[config.mk]
export PLATFORM = asap7
export DESIGN_NAME = pulse_cmd_queue_flat
export DESIGN_NICKNAME = d
export VERILOG_FILES = /design/src/rtl/pulse_cmd_queue_if.sv /design/src/rtl/pulse_cmd_queue.sv /design/src/flat_wrapper.sv
export SDC_FILE = /design/constraint.sdc
export NUM_CORES = 1
export LEC_CHECK = 0
export BUFFER_PORTS_ARGS = -buffer_cell BUFx2_ASAP7_75t_R
export CELL_PAD_IN_SITES_DETAIL_PLACEMENT = 2
export CELL_PAD_IN_SITES_GLOBAL_PLACEMENT = 2
export CORE_ASPECT_RATIO = 1.1
export CORE_UTILIZATION = 30
export CORNER = BC
export CTS_CLUSTER_SIZE = 10
export DETAILED_ROUTE_END_ITERATION = 10
export GPL_TIMING_DRIVEN = 0
export PLACE_DENSITY_LB_ADDON = 0.12
export REMOVE_ABC_BUFFERS = 1
export SETUP_SLACK_MARGIN = 15.0
export SYNTH_ARGS = -nofsm -noshare
export SYNTH_HDL_FRONTEND = slang
export SYNTH_SLANG_ARGS = --single-unit
[constraint.sdc]
# times in ps, capacitances in fF
create_clock -name clk -period 550 [get_ports clk]
set_input_delay 55 -clock clk [delete_from_list [all_inputs] [get_ports clk]]
set_output_delay 55 -clock clk [all_outputs]
set_load 0.5 [all_outputs]
[src/rtl/pulse_cmd_queue_if.sv]
// Host byte stream, queue drain and error signals between the host and pulse_cmd_queue.
// The master drives bytes, pops and error clears; the slave is the queue itself.
interface pulse_cmd_queue_if #(
    parameter int DEPTH_LOG2 = 4
);
    logic [7:0]            byte_in;
    logic                  byte_valid;
    logic                  byte_ready;
    logic                  frame_abort;
    logic [31:0]           fifo_dout;
    logic                  fifo_empty;
    logic                  fifo_rd_en;
    logic [DEPTH_LOG2:0]   fifo_count;
    logic                  bad_cmd_err;
    logic                  underrun_err;
    logic                  err_clr;

    modport master (
        output byte_in, byte_valid, frame_abort, fifo_rd_en, err_clr,
        input  byte_ready, fifo_dout, fifo_empty, fifo_count, bad_cmd_err, underrun_err
    );

    modport slave (
        input  byte_in, byte_valid, frame_abort, fifo_rd_en, err_clr,
        output byte_ready, fifo_dout, fifo_empty, fifo_count, bad_cmd_err, underrun_err
    );
endinterface

[src/rtl/pulse_cmd_queue.sv]
// Assembles host bytes into 32-bit pulse commands (cmd byte first), validates the command
// and buffers good words in a first-word-fall-through queue drained by the pulse generator.
module pulse_cmd_queue #(
    parameter int DEPTH_LOG2 = 4
) (
    input logic              clk,
    input logic              rst,
    pulse_cmd_queue_if.slave bus
);
    localparam int DEPTH = 1 << DEPTH_LOG2;
    localparam logic [DEPTH_LOG2:0] FULL_COUNT = (DEPTH_LOG2+1)'(DEPTH);

    localparam logic [2:0] ST_B3   = 3'd0;
    localparam logic [2:0] ST_B2   = 3'd1;
    localparam logic [2:0] ST_B1   = 3'd2;
    localparam logic [2:0] ST_B0   = 3'd3;
    localparam logic [2:0] ST_PUSH = 3'd4;

    localparam logic [7:0] CMD_PULSE     = 8'h01;
    localparam logic [7:0] CMD_SET_DELAY = 8'h02;
    localparam logic [7:0] CMD_FLUSH     = 8'hFF;

    logic [2:0]            state;
    logic [31:0]           word;
    logic [31:0]           mem [DEPTH];
    logic [DEPTH_LOG2-1:0] wr_ptr;
    logic [DEPTH_LOG2-1:0] rd_ptr;
    logic [DEPTH_LOG2:0]   count;
    logic [DEPTH_LOG2:0]   count_next;
    logic                  empty_q;
    logic                  bad_q;
    logic                  underrun_q;

    logic accept, in_push, is_enq, is_flush, full, pop, push, flush, stall, drop_bad, underrun_set;

    assign bus.byte_ready = (state != ST_PUSH);
    assign accept   = bus.byte_valid && bus.byte_ready && !bus.frame_abort;
    assign in_push  = (state == ST_PUSH) && !bus.frame_abort;
    assign is_enq   = (word[31:24] == CMD_PULSE) || (word[31:24] == CMD_SET_DELAY);
    assign is_flush = (word[31:24] == CMD_FLUSH);
    assign full     = (count == FULL_COUNT);
    assign pop      = bus.fifo_rd_en && !empty_q;
    assign flush    = in_push && is_flush;
    // A full queue still accepts the word when the generator pops in the same cycle.
    assign push     = in_push && is_enq && (!full || pop);
    assign stall    = in_push && is_enq && full && !pop;
    assign drop_bad = in_push && !is_enq && !is_flush;
    assign underrun_set = bus.fifo_rd_en && empty_q && !flush;

    always_comb begin
        count_next = count;
        if (flush) begin
            count_next = '0;
        end else begin
            case ({push, pop})
                2'b10:   count_next = count + 1'b1;
                2'b01:   count_next = count - 1'b1;
                default: count_next = count;
            endcase
        end
    end

    always_ff @(posedge clk or negedge rst) begin
        if (!rst) begin
            state <= ST_B3;
            word  <= '0;
        end else if (bus.frame_abort) begin
            state <= ST_B3;
        end else begin
            case (state)
                ST_B3:   if (accept) begin word[31:24] <= bus.byte_in; state <= ST_B2;   end
                ST_B2:   if (accept) begin word[23:16] <= bus.byte_in; state <= ST_B1;   end
                ST_B1:   if (accept) begin word[15:8]  <= bus.byte_in; state <= ST_B0;   end
                ST_B0:   if (accept) begin word[7:0]   <= bus.byte_in; state <= ST_PUSH; end
                ST_PUSH: if (!stall) state <= ST_B3;
                default: state <= ST_B3;
            endcase
        end
    end

    always_ff @(posedge clk) begin
        if (push) mem[wr_ptr] <= word;
    end

    always_ff @(posedge clk or negedge rst) begin
        if (!rst) begin
            wr_ptr  <= '0;
            rd_ptr  <= '0;
            count   <= '0;
            empty_q <= 1'b1;
        end else begin
            if (flush) begin
                wr_ptr <= '0;
                rd_ptr <= '0;
            end else begin
                if (push) wr_ptr <= wr_ptr + 1'b1;
                if (pop)  rd_ptr <= rd_ptr + 1'b1;
            end
            count   <= count_next;
            empty_q <= (count_next == '0);
        end
    end

    // Sticky flags: a new error in the same cycle as err_clr keeps the flag set.
    always_ff @(posedge clk or negedge rst) begin
        if (!rst) begin
            bad_q      <= 1'b0;
            underrun_q <= 1'b0;
        end else begin
            if (drop_bad)         bad_q <= 1'b1;
            else if (bus.err_clr) bad_q <= 1'b0;
            if (underrun_set)     underrun_q <= 1'b1;
            else if (bus.err_clr) underrun_q <= 1'b0;
        end
    end

    assign bus.fifo_dout    = empty_q ? 32'h0 : mem[rd_ptr];
    assign bus.fifo_empty   = empty_q;
    assign bus.fifo_count   = count;
    assign bus.bad_cmd_err  = bad_q;
    assign bus.underrun_err = underrun_q;
endmodule

[src/flat_wrapper.sv]
// flat-port wrapper written by rule: the top's interface ports become plain ports
module pulse_cmd_queue_flat 
#(
    parameter int DEPTH_LOG2 = 4
)
  (clk, rst, bus_byte_in, bus_byte_valid, bus_frame_abort, bus_fifo_rd_en, bus_err_clr, bus_byte_ready, bus_fifo_dout, bus_fifo_empty, bus_fifo_count, bus_bad_cmd_err, bus_underrun_err);
  pulse_cmd_queue_if #(.DEPTH_LOG2(DEPTH_LOG2)) bus_i ();
  input logic clk;
  input logic rst;
  input wire logic [$bits(bus_i.byte_in)-1:0] bus_byte_in;
  input wire logic [$bits(bus_i.byte_valid)-1:0] bus_byte_valid;
  input wire logic [$bits(bus_i.frame_abort)-1:0] bus_frame_abort;
  input wire logic [$bits(bus_i.fifo_rd_en)-1:0] bus_fifo_rd_en;
  input wire logic [$bits(bus_i.err_clr)-1:0] bus_err_clr;
  output wire logic [$bits(bus_i.byte_ready)-1:0] bus_byte_ready;
  output wire logic [$bits(bus_i.fifo_dout)-1:0] bus_fifo_dout;
  output wire logic [$bits(bus_i.fifo_empty)-1:0] bus_fifo_empty;
  output wire logic [$bits(bus_i.fifo_count)-1:0] bus_fifo_count;
  output wire logic [$bits(bus_i.bad_cmd_err)-1:0] bus_bad_cmd_err;
  output wire logic [$bits(bus_i.underrun_err)-1:0] bus_underrun_err;
  assign bus_i.byte_in = bus_byte_in;
  assign bus_i.byte_valid = bus_byte_valid;
  assign bus_i.frame_abort = bus_frame_abort;
  assign bus_i.fifo_rd_en = bus_fifo_rd_en;
  assign bus_i.err_clr = bus_err_clr;
  assign bus_byte_ready = bus_i.byte_ready;
  assign bus_fifo_dout = bus_i.fifo_dout;
  assign bus_fifo_empty = bus_i.fifo_empty;
  assign bus_fifo_count = bus_i.fifo_count;
  assign bus_bad_cmd_err = bus_i.bad_cmd_err;
  assign bus_underrun_err = bus_i.underrun_err;
  pulse_cmd_queue #(.DEPTH_LOG2(DEPTH_LOG2)) u_core (.clk(clk), .rst(rst), .bus(bus_i));
endmodule
[asap7_excerpts/config.mk]
# Excerpt of asap7/config.mk
# A value set with ?= is a default, which the design's own settings replace.
export DONT_USE_CELLS          = *x1p*_ASAP7* *xp*_ASAP7*
export DONT_USE_CELLS          += SDF* ICG*
export IO_PLACER_H             ?= M4
export IO_PLACER_V             ?= M5
export PLACE_DENSITY ?= 0.60
export MIN_ROUTING_LAYER       ?= M2
export MIN_CLK_ROUTING_LAYER   ?= M4
export MAX_ROUTING_LAYER       ?= M7
[asap7_excerpts/tech.lef]
# Excerpt of asap7/lef/asap7_tech_1x_201209.lef
LAYER M2
  TYPE ROUTING ;
  DIRECTION HORIZONTAL ;
  WIDTH 0.018 ;
  PITCH 0.045 0.036 ;
END M2
LAYER M3
  TYPE ROUTING ;
  DIRECTION VERTICAL ;
  PITCH 0.036 ;
  WIDTH 0.018 ;
END M3
LAYER M4
  TYPE ROUTING ;
  DIRECTION HORIZONTAL ;
  PITCH 0.048 ;
  WIDTH 0.024 ;
END M4
LAYER M5
  TYPE ROUTING ;
  DIRECTION VERTICAL ;
  PITCH 0.048 ;
  WIDTH 0.024 ;
END M5
LAYER M6
  TYPE ROUTING ;
  DIRECTION HORIZONTAL ;
  PITCH 0.064 ;
  WIDTH 0.032 ;
END M6
LAYER M7
  TYPE ROUTING ;
  DIRECTION VERTICAL ;
  PITCH 0.064 ;
  WIDTH 0.032 ;
  TYPE ROUTING ;
  DIRECTION VERTICAL ;
END M7
# Excerpt of asap7/lef/asap7sc7p5t_28_R_1x_220121a.lef
SITE asap7sc7p5t
  CLASS CORE ;
  SIZE 0.054 BY 0.270 ;
END asap7sc7p5t
[asap7_excerpts/setRC.tcl]
# Excerpt of asap7/setRC.tcl
# Resistance in kohm and capacitance in fF, per um of wire. Final timing uses extracted values instead.
set_layer_rc -layer M2 -resistance 4.62311E-02 -capacitance 1.84542E-01
set_layer_rc -layer M3 -resistance 3.63251E-02 -capacitance 1.53955E-01
set_layer_rc -layer M4 -resistance 2.03083E-02 -capacitance 1.89434E-01
set_layer_rc -layer M5 -resistance 1.93005E-02 -capacitance 1.71593E-01
set_layer_rc -layer M6 -resistance 1.18619E-02 -capacitance 1.76146E-01
set_layer_rc -layer M7 -resistance 1.25311E-02 -capacitance 1.47030E-01
set_wire_rc -signal -resistance 3.23151E-02 -capacitance 1.73323E-01
set_wire_rc -clock -resistance 5.13971E-02 -capacitance 1.44549E-01
[asap7_excerpts/cells.lib]
/* Excerpt of the cell library that the flow read, with its values unchanged. Cells: for some kinds
   of gate, the type with the most instances after synthesis of the first run. It also covers part
   of the worst setup path after layout of the first run. Delay tables are given for some arcs of
   that path, cut to the rows and columns near its slews and loads. Further tables are examples,
   with their first few index points only. Units and nominal conditions, the same in each file, are
   given once. Everything else is left out. */
/* asap7/lib/NLDM/asap7sc7p5t_AO_RVT_FF_nldm_211120.lib.gz */
library (asap7sc7p5t_AO_RVT_FF_nldm_211120) {
  delay_model : table_lookup;
  capacitive_load_unit (1,ff);
  leakage_power_unit : "1pW";
  time_unit : "1ps";
  voltage_unit : "1V";
  nom_temperature : 0;
  nom_voltage : 0.77;
  operating_conditions (PVT_0P77V_0C) {
    process : 1;
    temperature : 0;
    voltage : 0.77;
  }
  cell (AOI21x1_ASAP7_75t_R) {
    area : 0.11664;
    leakage_power () {
      value : 80.7926;
    }
    pin (Y) {
      direction : output;
      function : "(!A1 * !B) + (!A2 * !B)";
      max_capacitance : 23.04;
    }
    pin (A1) {
      direction : input;
      capacitance : 1.23979;
    }
    pin (A2) {
      direction : input;
      capacitance : 1.08977;
    }
    pin (B) {
      direction : input;
      capacitance : 1.24162;
    }
  }
}
/* asap7/lib/NLDM/asap7sc7p5t_INVBUF_RVT_FF_nldm_220122.lib.gz */
library (asap7sc7p5t_INVBUF_RVT_FF_nldm_211120) {
  cell (INVx1_ASAP7_75t_R) {
    area : 0.04374;
    leakage_power () {
      value : 32.6162;
    }
    pin (Y) {
      direction : output;
      function : "!A";
      max_capacitance : 46.08;
    }
    pin (A) {
      direction : input;
      capacitance : 0.683716;
    }
  }
}
/* asap7/lib/NLDM/asap7sc7p5t_OA_RVT_FF_nldm_211120.lib.gz */
library (asap7sc7p5t_OA_RVT_FF_nldm_211120) {
  lu_table_template (delay_template_7x7_x1) {
    variable_1 : input_net_transition;
    variable_2 : total_output_net_capacitance;
  }
  cell (OA21x2_ASAP7_75t_R) {
    area : 0.10206;
    pin (Y) {
      direction : output;
      function : "(A1 * B) + (A2 * B)";
      max_capacitance : 92.16;
      timing () {
        related_pin : "A2";
        timing_sense : positive_unate;
        timing_type : combinational;
        cell_rise (delay_template_7x7_x1) {
          index_1 ("80, 160, 320");
          index_2 ("1.44, 2.88");
          values ( \
            "27.9889, 30.6304", \
            "34.1235, 36.9987", \
            "41.4966, 44.7201" \
          );
        }
      }
    }
    pin (A1) {
      direction : input;
      capacitance : 0.618357;
    }
    pin (A2) {
      direction : input;
      capacitance : 0.64849;
    }
    pin (B) {
      direction : input;
      capacitance : 0.636321;
    }
  }
}
/* asap7/lib/NLDM/asap7sc7p5t_SIMPLE_RVT_FF_nldm_211120.lib.gz */
library (asap7sc7p5t_SIMPLE_RVT_FF_nldm_250407) {
  lu_table_template (delay_template_7x7) {
    variable_1 : input_net_transition;
    variable_2 : total_output_net_capacitance;
  }
  cell (AND3x1_ASAP7_75t_R) {
    area : 0.08748;
    cell_leakage_power : 64.4823;
    leakage_power () {
      value : 64.4823;
    }
    pin (Y) {
      direction : output;
      function : "(A * B * C)";
      max_capacitance : 46.08;
      timing () {
        related_pin : "C";
        timing_sense : positive_unate;
        timing_type : combinational;
        cell_fall (delay_template_7x7) {
          index_1 ("20, 40");
          index_2 ("5.76, 11.52, 23.04");
          values ( \
            "28.2997, 41.6746, 68.3109", \
            "32.5355, 45.9396, 72.5796" \
          );
        }
      }
    }
    pin (A) {
      direction : input;
      capacitance : 0.653322;
    }
    pin (B) {
      direction : input;
      capacitance : 0.612447;
    }
    pin (C) {
      direction : input;
      capacitance : 0.645417;
    }
  }
  cell (NAND2x1_ASAP7_75t_R) {
    area : 0.08748;
    cell_leakage_power : 73.0228;
    leakage_power () {
      value : 73.0228;
    }
    pin (Y) {
      direction : output;
      function : "(!A) + (!B)";
      max_capacitance : 46.08;
    }
    pin (A) {
      direction : input;
      capacitance : 1.07898;
    }
    pin (B) {
      direction : input;
      capacitance : 1.08055;
    }
  }
  cell (NAND2x2_ASAP7_75t_R) {
    area : 0.1458;
    pin (Y) {
      direction : output;
      function : "(!A) + (!B)";
      max_capacitance : 92.16;
      timing () {
        related_pin : "B";
        timing_sense : negative_unate;
        timing_type : combinational;
        cell_rise (delay_template_7x7) {
          index_1 ("80, 160, 320");
          index_2 ("46.08, 92.16");
          values ( \
            "92.3147, 153.208", \
            "119.963, 181.664", \
            "162.384, 237.035" \
          );
        }
      }
    }
    pin (A) {
      direction : input;
      capacitance : 2.09909;
    }
    pin (B) {
      direction : input;
      capacitance : 2.22176;
    }
  }
  cell (OR5x1_ASAP7_75t_R) {
    area : 0.11664;
    pin (Y) {
      direction : output;
      function : "(A) + (B) + (C) + (D) + (E)";
      max_capacitance : 46.08;
      timing () {
        related_pin : "D";
        timing_sense : positive_unate;
        timing_type : combinational;
        cell_fall (delay_template_7x7) {
          index_1 ("5, 10");
          index_2 ("2.88, 5.76, 11.52");
          values ( \
            "39.3472, 47.8413, 62.5728", \
            "40.2692, 48.7728, 63.4906" \
          );
        }
      }
    }
    pin (A) {
      direction : input;
      capacitance : 0.56734;
    }
    pin (B) {
      direction : input;
      capacitance : 0.522478;
    }
    pin (C) {
      direction : input;
      capacitance : 0.520474;
    }
    pin (D) {
      direction : input;
      capacitance : 0.52088;
    }
    pin (E) {
      direction : input;
      capacitance : 0.561649;
    }
  }
}
/* asap7/lib/NLDM/asap7sc7p5t_SEQ_RVT_FF_nldm_220123.lib */
library (asap7sc7p5t_SEQ_RVT_FF_nldm_220123) {
  power_lut_template (passive_power_template_7x1) {
    variable_1 : input_transition_time;
  }
  cell (DFFHQNx1_ASAP7_75t_R) {
    area : 0.2916;
    leakage_power () {
      value : 150.698;
    }
    pin (QN) {
      direction : output;
      function : "IQN";
      max_capacitance : 46.08;
    }
    pin (CLK) {
      direction : input;
      capacitance : 0.52201;
      internal_power () {
        when : "(!D * !QN)";
        fall_power (passive_power_template_7x1) {
          index_1 ("5, 10");
          values ( \
            "0.729938, 0.724046" \
          );
        }
      }
    }
    pin (D) {
      direction : input;
      capacitance : 0.62135;
    }
    ff (IQN,IQNN) {
      clocked_on : "CLK";
      next_state : "!D";
    }
  }
}
* Word-level counts from Yosys, hierarchy flattened
Memories as Yosys holds them, arrays and structs flattened.
Index checks and enable logic that the tools add are counted.
** Word-level totals
- Latch bits :: 0
- Bits in read-only memories :: 0
- Input port bits :: 14
- Bits in writable memories :: 512
- Memories :: 1
- Bits in registers :: 51
- Output and inout bits :: 41
** Memories
- u_core.mem :: words 16, width 32, read ports 1, clocked after Yosys merged registers in 0, write ports 1, RTL line pulse_cmd_queue.sv:25 : logic [31:0] mem [DEPTH];
** Cells by class
- Multiplexer cells :: 19
- Equal/unequal tests :: 16
- Bitwise gates (word level) :: 1
- Multiply operators :: 0
- Reduce and logical (&&, ||, !) cells :: 33
- $add $sub $neg :: 4
- Div/mod/pow operators :: 0
- Magnitude comparators :: 0
- Shifts and indexed selects :: 0
** Operators with widths (number)
- 32-bit 2-to-1 mux :: 1
- 3-bit 2-to-1 mux :: 6
- 4-bit 2-to-1 mux :: 4
- 3-bit one-hot mux with 5 select lines :: 1
- 1-bit logical AND :: 13
- 3-bit by 2-bit != test with 1-bit output (second input constant) :: 4
- 3-bit AND reduction :: 4
- 5-bit one-hot mux with 2 select lines :: 1
- 4-bit by 1-bit adder with 4-bit output (second input constant) :: 2
- 8-bit by 1-bit equality test with 1-bit output (second input constant) :: 1
- 8-bit by 2-bit equality test with 1-bit output (second input constant) :: 1
- 8-bit equality test (second input constant) :: 1
- 2-bit nonzero test :: 4
- 1-bit zero test :: 7
- 3-bit by 2-bit equality test with 1-bit output (second input constant) :: 2
- 3-bit != test (second input constant) :: 2
- 5-bit by 1-bit adder with 5-bit output (second input constant) :: 1
- 5-bit equality test (second input constant) :: 1
- 5-bit zero test :: 1
- 1-bit 2-to-1 mux :: 5
- 5-bit 2-to-1 mux :: 1
- 5-bit AND reduction :: 1
- 5-bit by 1-bit subtractor with 5-bit output (second input constant) :: 1
- 3-bit by 1-bit equality test with 1-bit output (second input constant) :: 1
- other kinds (6) :: 7

* Depth between registers and ports, before layout
Gate-level depths: netlist of the first run.
- Depth after elaboration :: 8
- Mapped depth :: 11

* Worst setup path after synthesis of the first run
Ideal clock, no wire load.
- Path type :: register to register
- Start point :: register u_core.word[24]
- End point :: register u_core.empty_q (netlist: u_core.bus.fifo_empty)
- Slack :: 262.6 ps
- Required time :: 534.7 ps
- Cell stages (with the launch flop) :: 11
- Library setup time :: 15.3 ps
- Arrival :: 272.1 ps
- Cells stage by stage :: DFFASRHQNx1 BUFx6f XOR2x1 AND4x2 AO21x1 FAx1 FAx1 AND3x1 OAI21x1 OA211x2 AOI211x1
** On the way
- Word-level cells in the longest chain between the ends :: 8
- Elaborated cells between the ends (all ways) :: 12
- Those cells by class :: eq/ne (5); mux (2); reduce/logical (5)
** RTL lines
- from (decl) :: RTL line pulse_cmd_queue.sv:24 : logic [31:0] word;
- from (signal assigned) :: RTL line pulse_cmd_queue.sv:66 : word <= '0;
- from (signal assigned) :: RTL line pulse_cmd_queue.sv:71 : ST_B3: if (accept) begin word[31:24] <= bus.byte_in; state <= ST_B2; end
- 8-bit by 1-bit equality test with 1-bit output or 8-bit by 2-bit equality test with 1-bit output (tied branches) :: RTL line pulse_cmd_queue.sv:39 : assign is_enq = (word[31:24] == CMD_PULSE) || (word[31:24] == CMD_SET_DELAY);
- 1-bit logical OR :: RTL line pulse_cmd_queue.sv:39
- 1-bit logical AND (2 in a row) :: RTL line pulse_cmd_queue.sv:45 : assign push = in_push && is_enq && (!full || pop);
- 2-bit by 1-bit equality test with 1-bit output or 2-bit equality test (tied branches) :: RTL line pulse_cmd_queue.sv:55 : case ({push, pop})
- 5-bit one-hot mux with 2 select lines :: RTL line pulse_cmd_queue.sv:55
- 5-bit 2-to-1 mux * :: RTL line pulse_cmd_queue.sv:52 : if (flush) begin
- 5-bit zero test * :: RTL line pulse_cmd_queue.sv:100 : empty_q <= (count_next == '0);
- to (signal assigned) :: RTL line pulse_cmd_queue.sv:100
- to (decl) :: RTL line pulse_cmd_queue.sv:30 : logic empty_q;
Every way passes the cells marked *; elsewhere a longest branch is shown, timed or not.
A chain may end at the register's enable or synchronous reset.

* Final worst setup path of the first run
- Start point :: register u_core.empty_q (netlist: u_core.bus.fifo_empty)
- End point :: memory u_core.mem[5][24]
** On the way
- Word-level cells in the longest chain between the ends :: 6
** RTL lines
- 1-bit zero test :: RTL line pulse_cmd_queue.sv:42 : assign pop = bus.fifo_rd_en && !empty_q;
- 1-bit logical AND :: RTL line pulse_cmd_queue.sv:42
- 1-bit logical OR :: RTL line pulse_cmd_queue.sv:45
- 1-bit logical AND :: RTL line pulse_cmd_queue.sv:45
- 1-bit 2-to-1 mux :: RTL line pulse_cmd_queue.sv:82 : if (push) mem[wr_ptr] <= word;
- 1-bit 2-to-1 mux (not written as such) :: RTL line pulse_cmd_queue.sv:82
- to (decl) :: RTL line pulse_cmd_queue.sv:25
Every way passes these cells.

* The excerpt's cells in the synthesized netlist of the first run
** Cells by type
- DFFHQNx1 :: number 512, area of all instances 149.299 um^2
- AND3x1 :: number 383, area of all instances 33.505 um^2
- AOI21x1 :: number 357, area of all instances 41.640 um^2
- NAND2x1 :: number 341, area of all instances 29.831 um^2
- INVx1 :: number 280, area of all instances 12.247 um^2
- OA21x2 :: number 117, area of all instances 11.941 um^2
- NAND2x2 :: number 12, area of all instances 1.750 um^2
- OR5x1 :: number 9, area of all instances 1.050 um^2
- types not in the excerpt (26) :: number 977, area of all instances 107.105 um^2
- all cells :: number 2988, area of all instances 388.367 um^2

* Cell delays on the worst setup path of the routed design of the first run
Extracted parasitics: loads include the wires, and delays are computed at the effective capacitance, not at the whole load.
** Start of the path
- Path type :: register to register
- Clock arrival at the launching flip-flop :: 75.3 ps
** Arcs
- DFFASRHQNx1 :: arc CLK -> QN, transitions rise -> fall, wire delay to the input 0.0 ps, slew at the input 8.5 ps, fanout 8, load capacitance 16.76 fF, cell delay 81.9 ps
- BUFx12f :: arc A -> Y, transitions fall -> fall, wire delay to the input 0.8 ps, slew at the input 100.6 ps, fanout 15, load capacitance 17.28 fF, cell delay 30.7 ps
- AND2x4 :: arc A -> Y, transitions fall -> fall, wire delay to the input 0.9 ps, slew at the input 14.1 ps, fanout 2, load capacitance 2.06 fF, cell delay 16.6 ps
- OR5x1 :: arc D -> Y, transitions fall -> fall, wire delay to the input 0.3 ps, slew at the input 6.3 ps, fanout 6, load capacitance 5.95 fF, cell delay 48.3 ps
- AND3x1 :: arc C -> Y, transitions fall -> fall, wire delay to the input 0.6 ps, slew at the input 38.8 ps, fanout 9, load capacitance 8.52 fF, cell delay 38.0 ps
- AND3x4 :: arc C -> Y, transitions fall -> fall, wire delay to the input 1.2 ps, slew at the input 47.2 ps, fanout 49, load capacitance 51.51 fF, cell delay 49.6 ps
- BUFx16f :: arc A -> Y, transitions fall -> fall, wire delay to the input 8.6 ps, slew at the input 81.4 ps, fanout 62, load capacitance 66.55 fF, cell delay 33.2 ps
- NAND2x2 :: arc B -> Y, transitions fall -> rise, wire delay to the input 40.9 ps, slew at the input 131.7 ps, fanout 32, load capacitance 53.74 fF, cell delay 114.6 ps
- OA21x2 :: arc A2 -> Y, transitions rise -> rise, wire delay to the input 11.7 ps, slew at the input 193.8 ps, fanout 1, load capacitance 0.77 fF, cell delay 34.3 ps
** End of the path
- Arrival :: 587.8 ps
- Required time :: 611.9 ps
- Slack :: 24.1 ps

==> results of run 1 <==
## logic make-up after synthesis
family / count (synthesis) / synth area share
DFF: 563 / 0.4342
other: 1 / 0.0001126
and+or+nand+nor: 1075 / 0.2455
buffers and inverters: 579 / 0.09295
adders and majority gates: 2 / 0.001051
AOI/OAI and AO/OA: 760 / 0.2228
xor gates and xnor gates: 8 / 0.003341
## tightest hold or removal path, stage by stage
cell    delay (ps)
BUFx2           14
AO21x1          15
AND3x1          12
## per-layer routing
layer | GRT usage | vias to the layer above | share of wire
M7 | 0 | - | 0
M6 | 0 | 0 | 0
M5 | 0.01629 | 0 | 0.019
M4 | 0.01411 | 139 | 0.043
M3 | 0.2008 | 844 | 0.50
M2 | 0.2203 | 16060 | 0.44
M1 | - | 9858 | -
## how the worst min path moves through the flow
stage,cells after the start,slack (ps),end
finish,3,11,u_core.state[1]$_DFFE_PN0P_
global route,3,3,u_core.state[1]$_DFFE_PN0P_
CTS,3,0.2,u_core.state[1]$_DFFE_PN0P_
detailed placement,1,36,u_core.mem[3][0]$_DFFE_PP_
global placement,1,36,u_core.mem[5][6]$_DFFE_PP_
floorplan,0,29,u_core.bus.fifo_empty$_DFF_PN1_
## synthesized netlist by cell type
library cell    n
AND2x2        118
AND2x4          1
AND3x1        383
AND4x1          8
AND4x2          1
AND5x1          1
AO21x1         19
AO32x1          1
AOI211x1        2
AOI21x1       357
BUFx2         238
BUFx3          38
BUFx4f          3
BUFx6f         19
DFFASRHQNx1    51
DFFHQNx1      512
FAx1            2
INVx1         280
INVx2           1
NAND2x1       341
NAND2x2        12
NAND3x1         1
NOR2x1         59
OA211x2       259
OA21x2        117
OAI21x1         4
OAI22x1         1
OR2x2           5
OR3x1         133
OR4x1           3
OR5x1           9
TIEHIx1         1
XNOR2x2         7
XOR2x1          1
## sequential cells by signal, indices dropped and copies added, names as in the netlist
register	flops
u_core.bus.bad_cmd_err	1
u_core.bus.fifo_count	5
u_core.bus.fifo_empty	1
u_core.bus.underrun_err	1
u_core.mem	512
u_core.rd_ptr	4
u_core.state	3
u_core.word	32
u_core.wr_ptr	4
## cell type report
class                           count  area, sq um  share of cell area
Clock inverter                      6        1.545            0.003651
Inverter                          281        12.35             0.02918
Tie cell                           51        2.231            0.005270
Tap cell                          348        10.15             0.02398
Multi-Input combinational cell   1846        184.1              0.4351
Clock buffer                       87        21.88             0.05171
Sequential cell                   563        168.6              0.3984
Timing Repair Buffer              135        22.32             0.05274
## through the flow
stage	setup slack (ps)	setup TNS (ps)	hold WS, ps	instances
after global placement	-1275	-161567	35.89	3142
after detailed placement	44.17	0	36.27	3204
after floorplan	-857.4	-35923	29.21	2740
after CTS	19.48	0	0.1951	3310
after global routing	20.08	0	2.751	3317
final	24.07	0	10.87	3317
## power by group through the flow
stage / Sequential (mW) / Clock (mW) / Combinational (mW)
final: 1.74 / 1.81 / 2.12
after global routing: 1.75 / 1.89 / 2.22
after CTS: 1.77 / 1.83 / 2.11
after detailed placement: 1.81 / 0 / 2.11
after global placement: 1.95 / 0 / 1.49
after floorplan: 1.88 / 0 / 1.16
## what timing repair did
action	in CTS	in global routing
hold endpoints to repair	30	0
setup buffers	0	2
endpoints found under the setup margin	0	10
hold buffers	13	0
==> metrics.cfg, run 1 <==
[outcome]
outcome = completed

[global_route]
grt_start_max_net_pins = 83
grt_pass1_vias = 26120
grt_overflow = 0
grt_pass1_wl_um = 16250
track_usage = 0.09339

[final_layout]
drive_above_1_share = 0.2556
final_util = 0.3294
nFillCells = 6820
final_common_cell = DFFHQNx1
mostFrequentLayoutCells = DFFHQNx1 (512), AND3x1 (378), AOI21x1 (357)
antenna_cells = 0
final_cell_area_sq_um = 423.3
nets = 2960
area_growth_pct = 8.984

[cts]
cts.sinks = 563
cts-root-buf = BUFx8
cts_buffers = 66
clk_pin_slew_ps = 9
cts_resized = 0
clockBufferDepth = 3
cts_tree = built
insertion_delay_ps = 77
h-tree-depth = 3

[yosys]
synth_top_area_share = 0.3844
ys_types = 34
syn_area_sq_um = 388.4
synth_area_leaders = DFFHQNx1 (38%), AOI21x1 (11%), AND3x1 (8.6%)
ys.warnings.count = 1
ys_ff_latch = 563
syn_inst = 2988
yosysSeqAreaShare = 0.4342
postSynthAreaPerCell_sq_um = 0.1300
yosysTopAreaCell = DFFHQNx1

[placed_design]
dp_hpwl_um = 6689
placed_area_sq_um = 397.5
gp_congestion = 0.5211
port_buffers = 54

[worst_setup_path]
startpoint_type = flop
path_class = reg -> reg
slowest_delay_ps = 115
worstPathArrival_ps = 588
r2r-end = u_core.mem[5][24]$_DFFE_PP_
cp-end-kind = flop
r2r_slack_ps = 24
cp.depth = 8
crit_family = simple AND/OR/NAND/NOR gates
cp_max_fo = 62
worst-path-buf-inv = 2
r2r-start = u_core.bus.fifo_empty$_DFF_PN1_
critical-path-slowest-cell = NAND2x2
cp_data_required_time_ps = 612
crit_chain = BUFx12f > AND2x4 > OR5x1 > AND3x1 > AND3x4 > BUFx16f > NAND2x2 > OA21x2
worstSetupStartpoint = u_core.bus.fifo_empty$_DFF_PN1_
crit_end = u_core.mem[5][24]$_DFFE_PP_
reg2reg_depth = 8

[timing]
grt_setup_unrepaired = no
finalCritPeriodShare = 0.9562
worst_pin_slew_ps = 246.7
setup_viol = 0
relSlewSlack = 0.2289
clock_skew_ps = 8.532
maxSlewViolCount = 0
fmax_ghz = 1.901
finalWorstPathRequiredPeriod_ps = 525.9
hold_viol = 0

[floorplanning]
num_rows = 139
die_h_um = 39.74
die_w_um = 36.31
start_util = 0.3023
ios = 55
core-area_sq_um = 1285
die_area_sq_um = 1443

[power_and_ir_drop]
clockPowerShare = 0.319
ir_drop_v = 0.003510
seqPwrFrac = 0.308
switchingPower_mw = 1.798
power_mw = 5.667
p_sw_frac = 0.3174
power_density_nw_per_um2 = 13390
p_comb_frac = 0.374
p_leak_nw = 293.2
internal-power_mw = 3.868

[route]
wl_per_cell_um = 3.406
ant_nets = 0
first_iter_violations = 449
drt-vias-per-instance = 8.111
drc = 0
dr.pass1.iters = 4
m4_length_um = 483
wl_m2_um = 4924
drt_wl_total_um = 11300
wl_m3_um = 5680
via_count = 26910

[min_path]
worst_hold_path_type = in -> reg
min_from = bus_byte_valid

[job]
drv_cap = 0

Note: power is estimated with default switching activity, not from simulation.
==> run 2, diff against run 1 <==
--- a/config.mk
+++ b/config.mk
@@ -6,5 +6,6 @@
 export NUM_CORES = 1
 export LEC_CHECK = 0
-export BUFFER_PORTS_ARGS = -buffer_cell BUFx2_ASAP7_75t_R
+export BUFFER_PORTS_ARGS = -buffer_cell BUFx3_ASAP7_75t_R
+export CAP_MARGIN = 30
 export CELL_PAD_IN_SITES_DETAIL_PLACEMENT = 2
 export CELL_PAD_IN_SITES_GLOBAL_PLACEMENT = 2
==> constraint.sdc (replaced) <==
# times in ps, capacitances in fF
create_clock -name clk -period 550 [get_ports clk]
set_input_delay 110 -clock clk [delete_from_list [all_inputs] [get_ports clk]]
set_output_delay 110 -clock clk [all_outputs]
set_load 0.5 [all_outputs]
==> metrics.cfg, run 2 (same netlist as run 1, synthesis figures left out) <==
[outcome]
outcome = completed

[route]
drt-vias-per-instance = 8.179
wl_per_cell_um = 3.433
via_count = 27060
dr.pass1.iters = 4
ant_nets = 0
first_iter_violations = 432
drc = 0
drt_wl_total_um = 11360

[placed_design]
dp_hpwl_um = 6936
gp_congestion = 0.5218
placed_area_sq_um = 400.7
port_buffers = 54

[timing]
setup_tns_ps = 0
finalCritPeriodShare = 0.9395
hold_viol = 0
clock_skew_ps = 8.222
maxSlewViolCount = 0
setup_viol = 0
relSlewSlack = 0.3723
fmax_ghz = 1.935
worst_pin_slew_ps = 200.9
grt_setup_unrepaired = no
finalWorstPathRequiredPeriod_ps = 516.7

[cts]
cts.sinks = 563
cts-root-buf = BUFx8
clockBufferDepth = 3
cts_hold_buf = 0
cts_resized = 0
h-tree-depth = 3
cts_tree = built
clk_pin_slew_ps = 9
insertion_delay_ps = 78
cts_buffers = 66

[worst_setup_path]
slowest_delay_ps = 100
cp_data_required_time_ps = 612
crit_family = simple AND/OR/NAND/NOR gates
cp-end-kind = flop
worstPathArrival_ps = 579
cp_max_fo = 60
crit_chain = BUFx12f > AND2x4 > OR5x1 > AND3x1 > AND3x4 > BUFx16f > NAND2x2 > OA21x2
worst-path-buf-inv = 2
critical-path-slowest-cell = NAND2x2
path_class = reg -> reg
startpoint_type = flop

[final_layout]
mostFrequentLayoutCells = DFFHQNx1 (512), AND3x1 (378), AOI21x1 (357)
max_flop_register = u_core.mem
antenna_cells = 0
final_common_cell = DFFHQNx1
largest_reg_flops = 512
area_growth_pct = 9.262
drive_above_1_share = 0.2536
nets = 2951
nFillCells = 6795
final_util = 0.3303
final_cell_area_sq_um = 424.3

[global_route]
grt_use_m3 = 0.2034
grt_pass1_vias = 26180
globalRoutem4Util = 0.01361
track_usage = 0.09351
grt_overflow = 0
use_m2 = 0.2166
grt_pass1_wl_um = 16280
grt_start_max_net_pins = 63
busiest_layer = M2

[min_path]
worst_hold_path_type = reg -> reg

[floorplanning]
core-area_sq_um = 1285
die_w_um = 36.31
start_util = 0.3023
ios = 55
die_h_um = 39.74
num_rows = 139
die_area_sq_um = 1443

[power_and_ir_drop]
p_leak_nw = 296.2
power_density_nw_per_um2 = 13460
ir_drop_v = 0.003604
power_mw = 5.713

[job]
drv_cap = 0

==> run 2: changes by cell type in the layout (fill, tap and decap cells not counted) <==
cell,change
BUFx10,+1
BUFx12,+2
BUFx12f,+2
BUFx16f,+2
BUFx2,-66
BUFx3,+54
BUFx6f,-4
CKINVDCx12,-1
INVx8,+2
==> run 2: report_power, final <==
part           switching, mW  total (mW)  internal [mW]
logic                  0.965        2.19           1.22
clock network          0.699        1.79           1.09
registers              0.145        1.73           1.59
total                   1.81        5.71           3.90
==> run 2: final cells by class <==
cell class,instances,area [sq um],area share
clock buffer,87,21.64,0.05099
clock inverter,7,1.458,0.003436
inverter,281,12.35,0.02910
multi-input combinational,1846,184.1,0.4340
sequential,563,168.6,0.3974
tap,348,10.15,0.02391
tie,51,2.231,0.005257
timing repair buffer,126,23.74,0.05594
==> run 2: metal layers <==
layer / share of wire / wire length (um)
M5: 0.021 / 233
M3: 0.51 / 5778
M6: 0 / 0
M7: 0 / 0
M4: 0.039 / 445
M2: 0.43 / 4903
==> run 2: timing repair <==
| item | 4_1_cts | 5_1_grt |
|---|---|---|
| gates cloned | 0 | 1 |
| pin swaps | 0 | 1 |
| setup buffers | 2 | 0 |
| setup endpoints to repair | 3 | 1 |
| hold endpoints to repair | 0 | 0 |
==> run 2: metrics by stage <==
stage | hold slack (ps) | std cells | setup WS, ps
floorplan | 35.19 | 2740 | -912.4
global placement | 35.85 | 3142 | -1326
detailed placement | 36.25 | 3211 | 42.59
CTS | 28.15 | 3307 | 47.41
global route | 30.44 | 3309 | 16.79
finish | 36.14 | 3309 | 33.28
==> run 2: worst paths after layout <==
check / cells after the start / endpoint / slack, ps / startpoint
max: 8 / u_core.mem[3][24]$_DFFE_PP_ / 33 / u_core.bus.fifo_empty$_DFF_PN1_
min: 1 / u_core.mem[13][12]$_DFFE_PP_ / 36 / u_core.mem[13][12]$_DFFE_PP_
max reg2reg: 8 / u_core.mem[3][24]$_DFFE_PP_ / 33 / u_core.bus.fifo_empty$_DFF_PN1_
min reg2reg: 1 / u_core.mem[13][12]$_DFFE_PP_ / 36 / u_core.mem[13][12]$_DFFE_PP_
max in group asynchronous: 2 / u_core.word[5]$_DFFE_PN0P_ / 457 / rst
min in group asynchronous: 1 / u_core.wr_ptr[3]$_DFFE_PN0P_ / 37 / rst
==> run 3, diff against run 2 <==
CORE_UTILIZATION = 46   (was 30)
==> metrics.cfg, run 3 (same netlist as run 1, synthesis figures left out) <==
[cts]
cts_resized = 0
insertion_delay_ps = 74
cts_tree = built
cts.sinks = 563
cts_buffers = 66
h-tree-depth = 3
cts_hold_buf = 0
cts-root-buf = BUFx8
clk_pin_slew_ps = 9
clockBufferDepth = 3
post-cts-setup-buffers = 0

[final_layout]
fin_cells = 3235
drive_above_1_share = 0.2519
final_util = 0.5037
antenna_cells = 0
final_common_cell = DFFHQNx1
mostFrequentLayoutCells = DFFHQNx1 (512), AND3x1 (378), AOI21x1 (357)
largest_reg_flops = 512
area_growth_pct = 8.439
final_cell_area_sq_um = 421.1
max_flop_register = u_core.mem
nets = 2946

[timing]
setup_tns_ps = 0
setup_viol = 0
worst_pin_slew_ps = 189.3
clock_skew_ps = 7.331
hold_viol = 0
relSlewSlack = 0.4085
grt_setup_unrepaired = no
finalWorstPathRequiredPeriod_ps = 512.2
maxSlewViolCount = 0
fmax_ghz = 1.952
finalCritPeriodShare = 0.9312

[worst_setup_path]
crit_top_cell = BUFx16f
worst-path-buf-inv = 6
crit_family = buffers and inverters
path_class = reg -> out
crit_chain = BUFx10 > BUFx12f > INVx3 > BUFx16f > BUFx16f > OA211x2 > OR3x1 > AND3x1 > OA21x2 > BUFx3
critical-path-slowest-cell = DFFASRHQNx1
cp_data_required_time_ps = 440
startpoint_type = flop
cp_max_fo = 53
cp-end-kind = output pin
worstPathArrival_ps = 402
slowest_delay_ps = 72

[route]
wl_m2_um = 3873
wl_per_cell_um = 3.162
maxUsedRoutingLayer = M5
drt_wl_total_um = 10230
ant_nets = 0
drt-vias-per-instance = 8.257
wl_m3_um = 5545
drc = 0
m4_length_um = 636
dr.pass1.iters = 4
first_iter_violations = 462
via_count = 26710

[power_and_ir_drop]
ir_drop_v = 0.004431
power_density_nw_per_um2 = 13400
p_leak_nw = 295.0
power_mw = 5.642

[placed_design]
dp_hpwl_um = 6166
placed_area_sq_um = 397.9
port_buffers = 54
gp_congestion = 0.5371
dp_cells = 3142

[floorplanning]
ios = 55
die_h_um = 32.47
num_rows = 112
core-area_sq_um = 836.1
die_area_sq_um = 964.6
start_util = 0.4645
die_w_um = 29.70

[outcome]
outcome = completed

[global_route]
track_usage = 0.1264
grt_pass1_vias = 25870
grt_start_max_net_pins = 66
grt_pass1_wl_um = 15110
grt_overflow = 0

[min_path]
worst_hold_path_type = reg -> reg

[job]
drv_cap = 0

## run 3: final cells by class
cell class / count / area (sq um)
Clock buffer: 85 / 21.49
Clock inverter: 7 / 1.458
Fill cell: 5187 / 414.9
Inverter: 281 / 12.35
Multi-Input combinational cell: 1845 / 184.0
Sequential cell: 563 / 168.6
Tap cell: 281 / 8.194
Tie cell: 51 / 2.231
Timing Repair Buffer: 122 / 22.74
## run 3: routing by layer
layer,global-route usage,vias to the layer above
M7,0,-
M6,0,0
M5,0.01819,0
M4,0.01936,162
M3,0.2954,1065
M2,0.2737,15660
M1,-,9828
## run 3: final timing paths
check / startpoint / end / slack (ps) / cells after the start
setup / recovery: u_core.rd_ptr[1]$_DFFE_PN0P_ / bus_fifo_dout[22] / 38 / 10
hold / removal: u_core.mem[13][4]$_DFFE_PP_ / u_core.mem[13][4]$_DFFE_PP_ / 36 / 1
setup reg to reg: u_core.bus.fifo_empty$_DFF_PN1_ / u_core.mem[11][31]$_DFFE_PP_ / 57 / 8
hold reg to reg: u_core.mem[13][4]$_DFFE_PP_ / u_core.mem[13][4]$_DFFE_PP_ / 36 / 1
max in group asynchronous: rst / u_core.bus.fifo_empty$_DFF_PN1_ / 437 / 1
min in group asynchronous: rst / u_core.rd_ptr[0]$_DFFE_PN0P_ / 49 / 1
## run 3: through the flow
step	worst slack [ps]	hold WS (ps)
floorplan	-912.4	35.19
finish	37.82	36.16
detailed placement	68.39	36.24
global placement	-1235	35.89
CTS	38.70	34.21
global route	21.30	34.85
## run 3: worst register-to-register path, stage by stage (launching register included)
cell and delay (ps):
DFFASRHQNx1 80, BUFx12f 31, AND2x4 17, OR5x1 49, AND3x1 39, AND3x4 57, BUFx16f 39, NAND2x2 119
AND2x2 49
## run 3: where the power goes
group	internal [mW]	total, mW	switching, mW
clock	1.09	1.77	0.685
combinational	1.20	2.13	0.927
sequential	1.59	1.74	0.151
total	3.88	5.64	1.76
